--- config.mk ---
export PLATFORM = ihp-sg13g2
export DESIGN_NAME = serial_subtractor
export DESIGN_NICKNAME = d
export VERILOG_FILES = /design/src/rtl/serial_subtractor.sv
export SDC_FILE = /design/constraint.sdc
export NUM_CORES = 1
export LEC_CHECK = 0
export BUFFER_PORTS_ARGS = -buffer_cell sg13g2_buf_4
export CAP_MARGIN = 10
export CELL_PAD_IN_SITES_DETAIL_PLACEMENT = 1
export CELL_PAD_IN_SITES_GLOBAL_PLACEMENT = 2
export CORE_ASPECT_RATIO = 1.2
export CORE_MARGIN = 24
export CORE_UTILIZATION = 39
export CTS_CLUSTER_SIZE = 6
export DETAILED_ROUTE_END_ITERATION = 12
export HOLD_SLACK_MARGIN = 0.1
export PLACE_DENSITY = 0.87
export SETUP_SLACK_MARGIN = 0.02
export SYNTH_ARGS = -nofsm -noshare
export SYNTH_HDL_FRONTEND = slang
export SYNTH_SLANG_ARGS = --single-unit
export TNS_END_PERCENT = 5
--- constraint.sdc ---
create_clock -name clk -period 3.8 [get_ports clk]
set_input_delay 0 -clock clk [delete_from_list [all_inputs] [get_ports clk]]
set_output_delay 0 -clock clk [all_outputs]
set_load 0.02 [all_outputs]
--- src/rtl/serial_subtractor.sv ---
// Multi-cycle subtractor: diff = a - b - bin over WIDTH bits, BPC bits per clock, LSB chunk first.
// Define SERIAL_SUB_OVF_EN to add the registered signed-overflow output ovf.
module serial_subtractor #(
  parameter int WIDTH = 8,
  parameter int BPC   = 1
) (
  input  logic             clk,
  input  logic             rst,
  input  logic             in_valid,
  output logic             in_ready,
  input  logic [WIDTH-1:0] a,
  input  logic [WIDTH-1:0] b,
  input  logic             bin,
  output logic             out_valid,
  input  logic             out_ready,
  output logic [WIDTH-1:0] diff,
  output logic             bout,
  output logic             busy
`ifdef SERIAL_SUB_OVF_EN
  ,
  output logic             ovf
`endif
);

  localparam int S  = WIDTH / BPC;
  localparam int CW = ($clog2(S + 1) < 1) ? 1 : $clog2(S + 1);

  if ((WIDTH < 1) || (BPC < 1) || ((WIDTH % BPC) != 0)) begin : g_param_check
    $error("serial_subtractor: BPC must be >= 1 and divide WIDTH exactly");
  end

  typedef enum logic [1:0] {
    IDLE = 2'd0,
    RUN  = 2'd1,
    DONE = 2'd2
  } state_t;

  state_t          state, state_nxt;
  logic [WIDTH-1:0] a_r, b_r;
  logic            borrow;
  logic [CW-1:0]   cnt;
  logic            last_step;
  logic [BPC-1:0]  a_ch, b_ch;
  logic [BPC:0]    chunk;

  assign last_step = (cnt == CW'(S - 1));

  // State register.
  // NOTE: sequential state uses non-blocking assignments so every flop samples pre-edge values.
  always_ff @(posedge clk) begin
    if (rst) state <= IDLE;
    else     state <= state_nxt;
  end

  // NOTE: every output of this block gets a default first, so no path can infer a latch.
  always_comb begin
    state_nxt = state;
    in_ready  = 1'b0;
    out_valid = 1'b0;
    busy      = 1'b0;
    unique case (state)
      IDLE: begin
        in_ready = 1'b1;
        if (in_valid) state_nxt = RUN;
      end
      RUN: begin
        busy = 1'b1;
        if (last_step) state_nxt = DONE;
      end
      DONE: begin
        busy      = 1'b1;
        out_valid = 1'b1;
        if (out_ready) state_nxt = IDLE;
      end
      default: state_nxt = IDLE;
    endcase
  end

  // Select the current chunk with constant part-selects, one comparator per chunk index.
  always_comb begin
    a_ch = '0;
    b_ch = '0;
    for (int i = 0; i < S; i++) begin
      if (cnt == CW'(i)) begin
        a_ch = a_r[i*BPC +: BPC];
        b_ch = b_r[i*BPC +: BPC];
      end
    end
  end

  // The extra MSB of the widened difference is the chunk's borrow out.
  assign chunk = {1'b0, a_ch} - {1'b0, b_ch} - {{BPC{1'b0}}, borrow};

  always_ff @(posedge clk) begin
    if (rst) begin
      a_r    <= '0;
      b_r    <= '0;
      borrow <= 1'b0;
      cnt    <= '0;
      diff   <= '0;
      bout   <= 1'b0;
`ifdef SERIAL_SUB_OVF_EN
      ovf    <= 1'b0;
`endif
    end else begin
      unique case (state)
        IDLE: begin
          if (in_valid && in_ready) begin
            a_r    <= a;
            b_r    <= b;
            borrow <= bin;
            cnt    <= '0;
          end
        end
        RUN: begin
          for (int i = 0; i < S; i++) begin
            if (cnt == CW'(i)) diff[i*BPC +: BPC] <= chunk[BPC-1:0];
          end
          borrow <= chunk[BPC];
          cnt    <= cnt + CW'(1);
          if (last_step) begin
            bout <= chunk[BPC];
`ifdef SERIAL_SUB_OVF_EN
            // On the last step chunk[BPC-1] is the final sign bit of diff.
            ovf  <= (a_r[WIDTH-1] != b_r[WIDTH-1]) && (chunk[BPC-1] != a_r[WIDTH-1]);
`endif
          end
        end
        default: ;
      endcase
    end
  end

endmodule

==> results by group, run 1 <==
Hold path
  • Min-delay src: rst
  • Hold Path Depth: 3
  • Hold Crit Class: in -> reg
  • WHS Endpoint: cnt[3]$_SDFFE_PP0P_

Finish
  • Most common cell after layout, fill and taps aside: buf_4
  • Fraction of layout cells with a size suffix above 1: 14.3%
  • P&R area growth vs syn: 37.3%
  • Sequential cell area: 1570 µm²
  • Fill cells: 536
  • Area of the multi-input gates: 1350 µm²
  • Layout net count: 316
  • Commonest non-fill, non-tap cells in the layout: 41 x buf_4, 38 x nand2_1, 32 x dfrbpq_1, 32 x tiehi, 29 x a21oi_1
  • Antenna cells: 0

Worst setup path
  • FF-to-FF path depth: 7
  • Crit path required time: 3890 ps
  • Worst setup EP type: register
  • WP data arrival: 1610 ps
  • Critical Path Fanout Max: 7
  • Worst R2R End: diff[6]$_SDFFE_PP0P_
  • CP startpoint kind: register
  • Worst R2R Setup Slack: 2280 ps
  • Reg2reg start: cnt[2]$_SDFFE_PP0P_
  • WS Path Type: reg -> reg

Timing
  • Min cycle time layout: 1520 ps
  • Final setup viols: 0
  • Clock skew: 10.5 ps
  • Endpoints failing hold: 0
  • TNS Setup: 0 ps
  • Max Clock Freq: 657 MHz
  • Slew Viols, Final: 0
  • Final period util: 40.1%
  • RSZ-0062 raised after global routing: false
  • Worst slew pin tran: 388 ps
  • Max_slew headroom: 84.5%
  • Max-fanout violation count: 0

Flow run
  • Max-cap viol count: 0

Clock network
  • TritonCTS buffer count: 9
  • Post-CTS setup buffers: 0
  • Reg clk slew, reported paths: 40 ps
  • Post-CTS sizing: 0
  • CTS sink cnt: 32
  • Clock tree root driver cell: buf_4
  • Worst-case clock buffer depth: 2
  • Worst skew pair latency: 230 ps
  • CTS tree: built
  • H-tree depth: 3
  • Post-CTS Hold Buffers: 20

Placement
  • Routability cong.: 0.452
  • I/O Buffers: 32
  • Dpl hpwl: 5120 µm

Logic synthesis
  • Syn_area_per_cell: 15.5 µm²
  • Yosys warnings: 1
  • Synth unique cells: 26
  • Sequential fraction of the synthesis area: 50.9%
  • Flops & latches, synth: 32
  • Gate Count Post-Synth: 198
  • Mapped cell area: 3080 µm²

Detailed routing
  • # DRC: 0
  • DRC marker count from the first detailed-route iteration: 46
  • Via count: 1,548
  • WL Metal3: 2480 µm
  • DRT Pass-1 Iters: 4
  • DRT Metal2 WL: 4130 µm
  • DR top layer: Metal4
  • Vias per std cell: 5.28
  • Final wirelength: 6730 µm
  • WL/cell: 23.0 µm
  • Metal4 WL: 121 µm
  • Antenna Violating Nets Remaining: 0

Global route
  • First-pass GRT wire length: 10,800 µm
  • Largest net degree at the start of global routing: 9
  • Vias in the first global route: 1,672
  • Initial antenna violation count: 0
  • Total grt overflow: 0
  • GRT Util Overall: 5.31%

Power and ir drop
  • Flop pwr share: 66.2%
  • Pwr dens: 171 nW/µm²
  • Combinational power share: 10.9%
  • Switching share of power: 17.2%
  • Cell Int Power: 0.000598 W
  • Peak VDD IR: 1850 µV
  • Clock power share: 22.9%
  • Lkg Pwr: 208 nW
  • Sw power: 0.000124 W
  • Tot Pwr: 0.000722 W

Run status
  • Status: complete, no violations

Floorplanning
  • DIE AREA: 18,800 µm²
  • IO Pins: 33
  • # Taps: 0
  • Die height: 145 µm
  • Num rows: 25
  • Core area: 7620 µm²
  • DIE WIDTH: 129 µm
  • Starting Density: 40.4%
==> synth_stat cells <==
master / instances / share of area (%)
a21o_1: 1 / 0.41
a21oi_1: 29 / 8.5
a221oi_1: 4 / 1.9
a22oi_1: 4 / 1.4
and2_1: 5 / 1.5
buf_1: 8 / 1.9
buf_2: 2 / 0.59
buf_8: 1 / 0.77
dfrbpq_1: 32 / 51
inv_1: 9 / 1.6
mux2_1: 5 / 2.9
mux4_1: 1 / 1.2
nand2_1: 38 / 9.0
nand2_2: 1 / 0.35
nand2b_1: 4 / 1.2
nand3_1: 5 / 1.5
nand3b_1: 3 / 1.2
nor2_1: 14 / 3.3
nor2b_1: 5 / 1.5
nor3_1: 4 / 1.2
nor4_1: 2 / 0.71
o21ai_1: 16 / 4.7
or2_1: 2 / 0.59
or3_1: 1 / 0.41
tiehi: 1 / 0.24
xnor2_1: 1 / 0.47
==> stage by stage <==
stage / cell area, µm² / std cells / util, % / hold slack, ps / setup slack, ps
floorplan: 3300 / 229 / - / 104 / 2570
global placement: 3770 / 264 / 49.5 / 151 / 2370
detailed placement: 3770 / 264 / 49.5 / 150 / 2280
CTS: 4230 / 293 / 55.5 / 296 / 2280
global route: 4230 / 293 / 55.5 / 282 / 2100
finish: 4230 / 293 / 55.5 / 296 / 2280
==> cell type report <==
class / count / share of cell area [%]
clock buffer: 9 / 3.09
inverter: 9 / 1.16
multi-input combinational: 145 / 32.0
sequential: 32 / 37.1
tie: 32 / 5.50
timing repair buffer: 66 / 21.1
==> metal layers <==
metal	vias to the layer above	GRT usage (%)
Metal1	866	-
Metal2	667	14.9
Metal3	15	7.13
Metal4	0	0
Metal5	-	0
==> state kept, by name, indices dropped and copies added, names as in the netlist <==
| name | flops |
|---|---|
| a_r | 8 |
| bout | 1 |
| borrow | 1 |
| b_r | 8 |
| cnt | 4 |
| diff | 8 |
| state | 2 |
==> worst max-delay path, cell delays in order, from the launching register on <==
cell	delay [ps]
dfrbpq_1	200
buf_1	150
nor2b_1	160
a221oi_1	100
o21ai_1	210
nand2_1	170
xnor2_1	280
a21oi_1	120
==> power groups by stage <==
stage               logic [W]  clock network [W]  registers (W)
finish              0.0000784           0.000165       0.000478
global route        0.0000870           0.000183       0.000479
CTS                 0.0000777           0.000170       0.000478
detailed placement  0.0000653                  0       0.000483
global placement    0.0000641                  0       0.000483
floorplan           0.0000398                  0       0.000481
==> kinds of logic (layout without fill, tap and decap cells) <==
kind of cell	count (synthesis)	after routing	synth area share, %
xor gates and xnor gates	1	1	0.472
buffers and inverters	20	84	4.84
DFF	32	32	50.9
muxes	6	6	4.19
other	1	32	0.236
and+or+nand+nor	84	84	22.3
AOI/OAI and AO/OA	54	54	17.0
==> worst max path at each step <==
stage	start	depth (start not counted)	slack, ps	endpoint
CTS	cnt[2]$_SDFFE_PP0P_	7	2280	diff[6]$_SDFFE_PP0P_
detailed placement	cnt[2]$_SDFFE_PP0P_	7	2280	diff[6]$_SDFFE_PP0P_
global placement	cnt[2]$_SDFFE_PP0P_	7	2370	diff[6]$_SDFFE_PP0P_
finish	cnt[2]$_SDFFE_PP0P_	7	2280	diff[6]$_SDFFE_PP0P_
floorplan	cnt[2]$_SDFFE_PP0P_	7	2570	diff[7]$_SDFFE_PP0P_
global route	cnt[2]$_SDFFE_PP0P_	7	2100	diff[6]$_SDFFE_PP0P_
Note: power is estimated with default switching activity, not from simulation.
==> run 2, diff against run 1 <==
ABC_AREA = 1   (was default)
CORE_UTILIZATION = 32   (was 39)
PLACE_DENSITY = 0.77   (was 0.87)
clock period = 1.2 ns   (was 3.8 ns; I/O delays follow)
==> run 2 against run 1 <==
Net effect: the flow now finishes with violations (setup timing); power increased to 3.2 times the previous value; sequential share of layout area decreased by 1.3 points; global-route usage down 0.54 points; clock power rose to 3.1 times the previous value; clock-buffer cell count unchanged; critical path type unchanged; register-to-register slack worse by 2300 ps; via count up 3.9%; area after synthesis is 3.9% lower; critical path depth rose by 4; sequential cell count is the same; combinational power rose to 3.8 times the previous value.
==> results by group, run 2 <==
Timing
  • Clock skew: 3.63 ps
  • Min setup slack post-route: -1.46 ps
  • Min Hold Slack: 149 ps
  • Min cycle time layout: 1200 ps
  • RSZ-0062 raised after global routing: true
  • Endpoints failing hold: 0
  • Slew Viols, Final: 0
  • Worst slew pin tran: 358 ps
  • Final setup viols: 2
  • Max Clock Freq: 832 MHz
  • Max_slew headroom: 85.7%
  • Max-fanout violation count: 0
  • Final period util: 100%

Logic synthesis
  • Mapped cell area: 2960 µm²
  • Sequential fraction of the synthesis area: 53.0%
  • Post-synth top area cell: dfrbpq_1
  • Syn_area_per_cell: 14.9 µm²
  • Gate Count Post-Synth: 199
  • Synth area leaders: dfrbpq_1 53%, a21oi_1 9.8%, o21ai_1 9.2%, inv_1 5.3%, nand2_1 4.4%
  • Synth Flop Type: dfrbpq_1
  • Synth unique cells: 20
  • Post-synth top area share: 53.0%
  • Yosys warnings: 1
  • Post-synth top cells: 32 x a21oi_1, 32 x dfrbpq_1, 30 x o21ai_1
  • Flops & latches, synth: 32

Finish
  • Commonest non-fill, non-tap cells in the layout: 41 x buf_4, 34 x buf_1, 32 x tiehi
  • Antenna cells: 0
  • Layout net count: 349
  • Most common cell after layout, fill and taps aside: buf_4
  • P&R area growth vs syn: 48.8%
  • Fraction of layout cells with a size suffix above 1: 23.0%
  • Final Instance Area: 4400 µm²
  • Non-filler cells, final: 326
  • Biggest regs: a_r (8), b_r (8), diff (8)

Global route
  • Total grt overflow: 0
  • First-pass GRT wire length: 10,900 µm
  • Grt Metal2 use: 12.5%
  • Vias in the first global route: 1,739
  • Gr busiest metal: Metal2
  • GRT Util Overall: 4.78%
  • Metal3 usage: 7.14%
  • Metal4 Use GR: 0%
  • Largest net degree at the start of global routing: 9
  • Initial antenna violation count: 0

Floorplanning
  • Num rows: 27
  • DIE AREA: 20,800 µm²
  • IO Pins: 33
  • DIE WIDTH: 136 µm
  • Starting Density: 33.2%
  • # Taps: 0
  • Die height: 153 µm
  • Core area: 8920 µm²

Power and ir drop
  • Lkg Pwr: 276 nW
  • Pwr dens: 533 nW/µm²
  • Peak VDD IR: 4190 µV

Hold path
  • Hold Path Depth: 4
  • Hold Crit Class: in -> reg

Worst setup path
  • FF-to-FF path depth: 11
  • CP endpoint: diff[7]$_SDFFE_PP0P_
  • Worst setup EP type: register
  • WS Path Type: reg -> reg
  • Worst R2R End: diff[7]$_SDFFE_PP0P_
  • Worst R2R Setup Slack: -1 ps
  • Critical Path Fanout Max: 6
  • WP data arrival: 1300 ps
  • CP startpoint kind: register
  • Reg2reg start: cnt[3]$_SDFFE_PP0P_
  • Crit path required time: 1300 ps
  • Origin of the worst setup path: cnt[3]$_SDFFE_PP0P_

Detailed routing
  • Metal4 WL: 28 µm
  • DRT Metal2 WL: 4050 µm
  • Via count: 1,609
  • Final wirelength: 6720 µm
  • # DRC: 0
  • Antenna Violating Nets Remaining: 0
  • DRT Pass-1 Iters: 4
  • WL/cell: 20.6 µm
  • Vias per std cell: 4.94
  • DRC marker count from the first detailed-route iteration: 37
  • WL Metal3: 2640 µm

Placement
  • I/O Buffers: 32
  • Placed Area: 3870 µm²
  • Routability cong.: 0.462
  • Placed Instances: 292
  • Dpl hpwl: 5130 µm

Clock network
  • CTS tree: built
  • Worst skew pair latency: 220 ps
  • CTS sink cnt: 32
  • Worst-case clock buffer depth: 2
  • Clock tree root driver cell: buf_4
  • TritonCTS buffer count: 9
  • Reg clk slew, reported paths: 40 ps
  • H-tree depth: 3

Run status
  • Status: finished, violations left
  • Failing checks: setup timing

Flow run
  • Max-cap viol count: 0
-- run 2: cell families (layout without fill, tap and decap cells) --
family | Yosys count | after routing | share of synthesized area (%)
AND/OR/NAND/NOR | 66 | 66 | 19.8
AO/OA/AOI/OAI | 63 | 63 | 19.4
buffers and inverters | 36 | 132 | 7.06
flip-flops | 32 | 32 | 53.0
other | 1 | 32 | 0.245
XOR/XNOR | 1 | 1 | 0.491
-- run 2: power by group --
group          switching (W)  internal, W
Clock               0.000238     0.000273
Combinational       0.000151     0.000144
Sequential         0.0000248      0.00151
Total               0.000414      0.00193
-- run 2: per-layer routing --
layer / vias up / part of all wire (%)
Metal1: 903 / -
Metal2: 698 / 60
Metal3: 8 / 39
Metal4: 0 / 0.42
Metal5: - / 0
-- run 2: cell type report --
class,instances,area [µm²]
clock buffers,9,131
fillers,652,4520
inverters,30,165
multi-input cells,130,1200
flip-flops and latches,32,1570
tie cells,32,232
repair buffers,93,1090
-- run 2: critical path: stages (launching register included) --
cell and delay (ps):
dfrbpq_2 190, buf_2 80, nor2_2 130, nand3_1 110
nand2_1 60, nor2_2 40, nand2_2 40, nand2_2 50
nor2b_2 90, xnor2_1 100, buf_2 120, a21oi_2 70
-- run 2: metrics by stage --
stage	setup TNS (ps)	setup WS, ps	total power (W)	utilization [%]
after detailed placement	-1540	-194	0.00179	43.4
after global placement	-1260	-156	0.00178	43.4
after global routing	-904	-93.9	0.00245	49.3
after floorplan	0	68.5	0.00167	-
final	-1.54	-1.46	0.00234	49.3
after CTS	0	19.4	0.00236	49.1
-- run 2: how the worst min path moves through the flow --
stage | from | slack (ps) | end
finish | in_valid | 150 | cnt[1]$_SDFFE_PP0P_
global route | in_valid | 150 | cnt[1]$_SDFFE_PP0P_
CTS | in_valid | 140 | cnt[1]$_SDFFE_PP0P_
detailed placement | rst | 140 | state[1]$_SDFFE_PP0P_
global placement | rst | 140 | state[1]$_SDFFE_PP0P_
floorplan | rst | 50 | cnt[1]$_SDFFE_PP0P_
-- run 2: what timing repair did --
action / CTS / global route
setup endpoints to repair: 10 / 12
hold buffers: 19 / 0
gates cloned: 0 / 0
setup buffers: 6 / 0
hold endpoints to repair: 20 / 0
gates resized for setup: 6 / 5
pin swaps: 5 / 4
==> run 3, diff against run 2 <==
CORE_MARGIN = 20   (was 24)
PLACE_DENSITY = 0.88   (was 0.77)
TNS_END_PERCENT = 1   (was 5)
==> run 3 against run 2 <==
Net effect: the run now ends clean; critical path depth unchanged; die area fell by 11%; design area fell by 2.3%; sequential share of layout area grew 0.85 points; non-clock buffer count decreased by 18; via count fell by 4.7%; core utilization down 1.1 points; maximum frequency up 0.99%; final cell count decreased by 5.5%; largest cell class unchanged.
==> results by group, run 3 (synthesis gave the netlist of run 2 again) <==
Clock network
  • Worst-case clock buffer depth: 2
  • Clock tree root driver cell: buf_4
  • Worst skew pair latency: 220 ps
  • TritonCTS buffer count: 9
  • CTS sink cnt: 32
  • Reg clk slew, reported paths: 40 ps
  • H-tree depth: 3
  • CTS tree: built

Finish
  • Fraction of layout cells with a size suffix above 1: 24.7%
  • Commonest non-fill, non-tap cells in the layout: 42 x buf_4, 32 x tiehi, 30 x o21ai_1
  • Biggest regs: a_r (8), b_r (8), diff (8)
  • Most common cell after layout, fill and taps aside: buf_4
  • P&R area growth vs syn: 45.3%
  • Antenna cells: 0
  • Layout net count: 331
  • Final Instance Area: 4300 µm²

Placement
  • Placed Area: 3760 µm²
  • Dpl hpwl: 5020 µm
  • Worst slack at placement: -202 ps
  • I/O Buffers: 32
  • Routability cong.: 0.486

Worst setup path
  • FF-to-FF path depth: 11
  • CP startpoint kind: register
  • Worst R2R Setup Slack: 10 ps
  • Reg2reg start: cnt[0]$_SDFFE_PP0P_
  • Critical Path Fanout Max: 8
  • Worst R2R End: diff[1]$_SDFFE_PP0P_
  • Worst setup EP type: register
  • Crit path required time: 1300 ps
  • WS Path Type: reg -> reg
  • WP data arrival: 1290 ps

Detailed routing
  • WL/cell: 20.6 µm
  • DRT Pass-1 Iters: 4
  • # DRC: 0
  • Antenna Violating Nets Remaining: 0
  • DRC marker count from the first detailed-route iteration: 44
  • Final wirelength: 6340 µm
  • Vias per std cell: 4.98
  • Via count: 1,534

Timing
  • RSZ-0062 raised after global routing: true
  • Final setup viols: 0
  • Min setup slack post-route: 10.3 ps
  • Slew Viols, Final: 0
  • Endpoints failing hold: 0
  • TNS Setup: 0 ps
  • Final period util: 99.1%
  • Max_slew headroom: 88.6%
  • Worst slew pin tran: 286 ps
  • Max Clock Freq: 841 MHz
  • Min cycle time layout: 1190 ps
  • Clock skew: 4.47 ps
  • Max-fanout violation count: 0

Hold path
  • Min-delay src: in_valid
  • Hold Path Depth: 3
  • Hold Crit Class: in -> reg
  • WHS Endpoint: state[0]$_SDFFE_PP0P_

Power and ir drop
  • Flop pwr share: 65.6%
  • Lkg Pwr: 283 nW
  • Sw power: 0.000412 W
  • Clock power share: 21.9%
  • Switching share of power: 17.6%
  • Pwr dens: 545 nW/µm²
  • Peak VDD IR: 4810 µV
  • Combinational power share: 12.5%
  • Cell Int Power: 0.00193 W

Floorplanning
  • Die height: 145 µm
  • Starting Density: 33.2%
  • Num rows: 27
  • DIE AREA: 18,600 µm²
  • IO Pins: 33
  • # Taps: 0
  • Core area: 8920 µm²
  • DIE WIDTH: 128 µm

Global route
  • Gr busiest metal: Metal2
  • Metal3 usage: 6.80%
  • Grt Metal2 use: 14.1%
  • First-pass GRT wire length: 10,100 µm
  • Metal4 Use GR: 0%
  • Initial antenna violation count: 0
  • Total grt overflow: 0
  • GRT Util Overall: 5.03%
  • Vias in the first global route: 1,657
  • Largest net degree at the start of global routing: 9

Flow run
  • Max-cap viol count: 0

Run status
  • Status: complete, no violations
-- run 3: cell types whose count changed in the layout (fill, tap and decap cells not counted) --
cell / change
buf_1: -17
buf_2: -3
buf_8: +2
a21oi_1: -1
a21oi_2: +1
buf_4: +1
dlygate4sd3_1: -1
inv_1: -1
inv_2: +1
nor2b_1: +1
nor2b_2: -1
-- run 3: per-layer routing --
metal	vias up	routed length (µm)
Metal2	661	3870
Metal4	0	34
Metal5	-	0
Metal3	8	2440
Metal1	865	-
-- run 3: through the flow --
stage          instances  hold slack, ps  total power [W]  util, %
2_1_floorplan        230            52.7          0.00167        -
3_3_place_gp         275             141          0.00177     42.1
3_5_place_dp         275             143          0.00178     42.1
4_1_cts              306             105          0.00236     47.8
5_1_grt              308             112          0.00244     48.2
6_report             308             102          0.00234     48.2
-- run 3: cell type report --
type | count | area, µm²
Fill cell | 644 | 4620
Sequential cell | 32 | 1570
Multi-Input combinational cell | 130 | 1200
Timing Repair Buffer | 75 | 989
Tie cell | 32 | 232
Inverter | 30 | 167
Clock buffer | 9 | 131
-- run 3: how the worst max path moves through the flow --
stage | from | endpoint | depth (start not counted) | slack, ps
after detailed placement | cnt[1]$_SDFFE_PP0P_ | diff[6]$_SDFFE_PP0P_ | 10 | -200
final | cnt[0]$_SDFFE_PP0P_ | diff[1]$_SDFFE_PP0P_ | 11 | 10
after global routing | cnt[2]$_SDFFE_PP0P_ | diff[3]$_SDFFE_PP0P_ | 11 | -80
after global placement | cnt[1]$_SDFFE_PP0P_ | diff[7]$_SDFFE_PP0P_ | 10 | -140
after floorplan | cnt[1]$_SDFFE_PP0P_ | diff[0]$_SDFFE_PP0P_ | 10 | 70
after CTS | cnt[2]$_SDFFE_PP0P_ | diff[3]$_SDFFE_PP0P_ | 11 | 8
-- run 3: power by group through the flow --
stage / sequential [W] / combinational (W) / clock, W
2_1_floorplan: 0.00155 / 0.000128 / 0
3_3_place_gp: 0.00155 / 0.000221 / 0
3_5_place_dp: 0.00155 / 0.000227 / 0
4_1_cts: 0.00154 / 0.000291 / 0.000535
5_1_grt: 0.00154 / 0.000323 / 0.000580
6_report: 0.00154 / 0.000292 / 0.000514
-- run 3: critical path: stages, from the launching register on --
cell      delay (ps)
dfrbpq_2         230
inv_1             50
nor2_2           110
nand3_1          110
nand2_1           70
nor2_2            40
nand2_2           40
nand2_2           50
nor2b_2           90
xnor2_1          120
buf_8            110
a21oi_1           60
-- run 3: repair_timing --
item                                    in CTS  in global routing
setup buffers                                4                  2
endpoints found under the setup margin      10                 10
hold buffers                                18                  0
hold endpoints to repair                    19                  0
resized for setup                           10                  1
pin swaps                                    5                  5
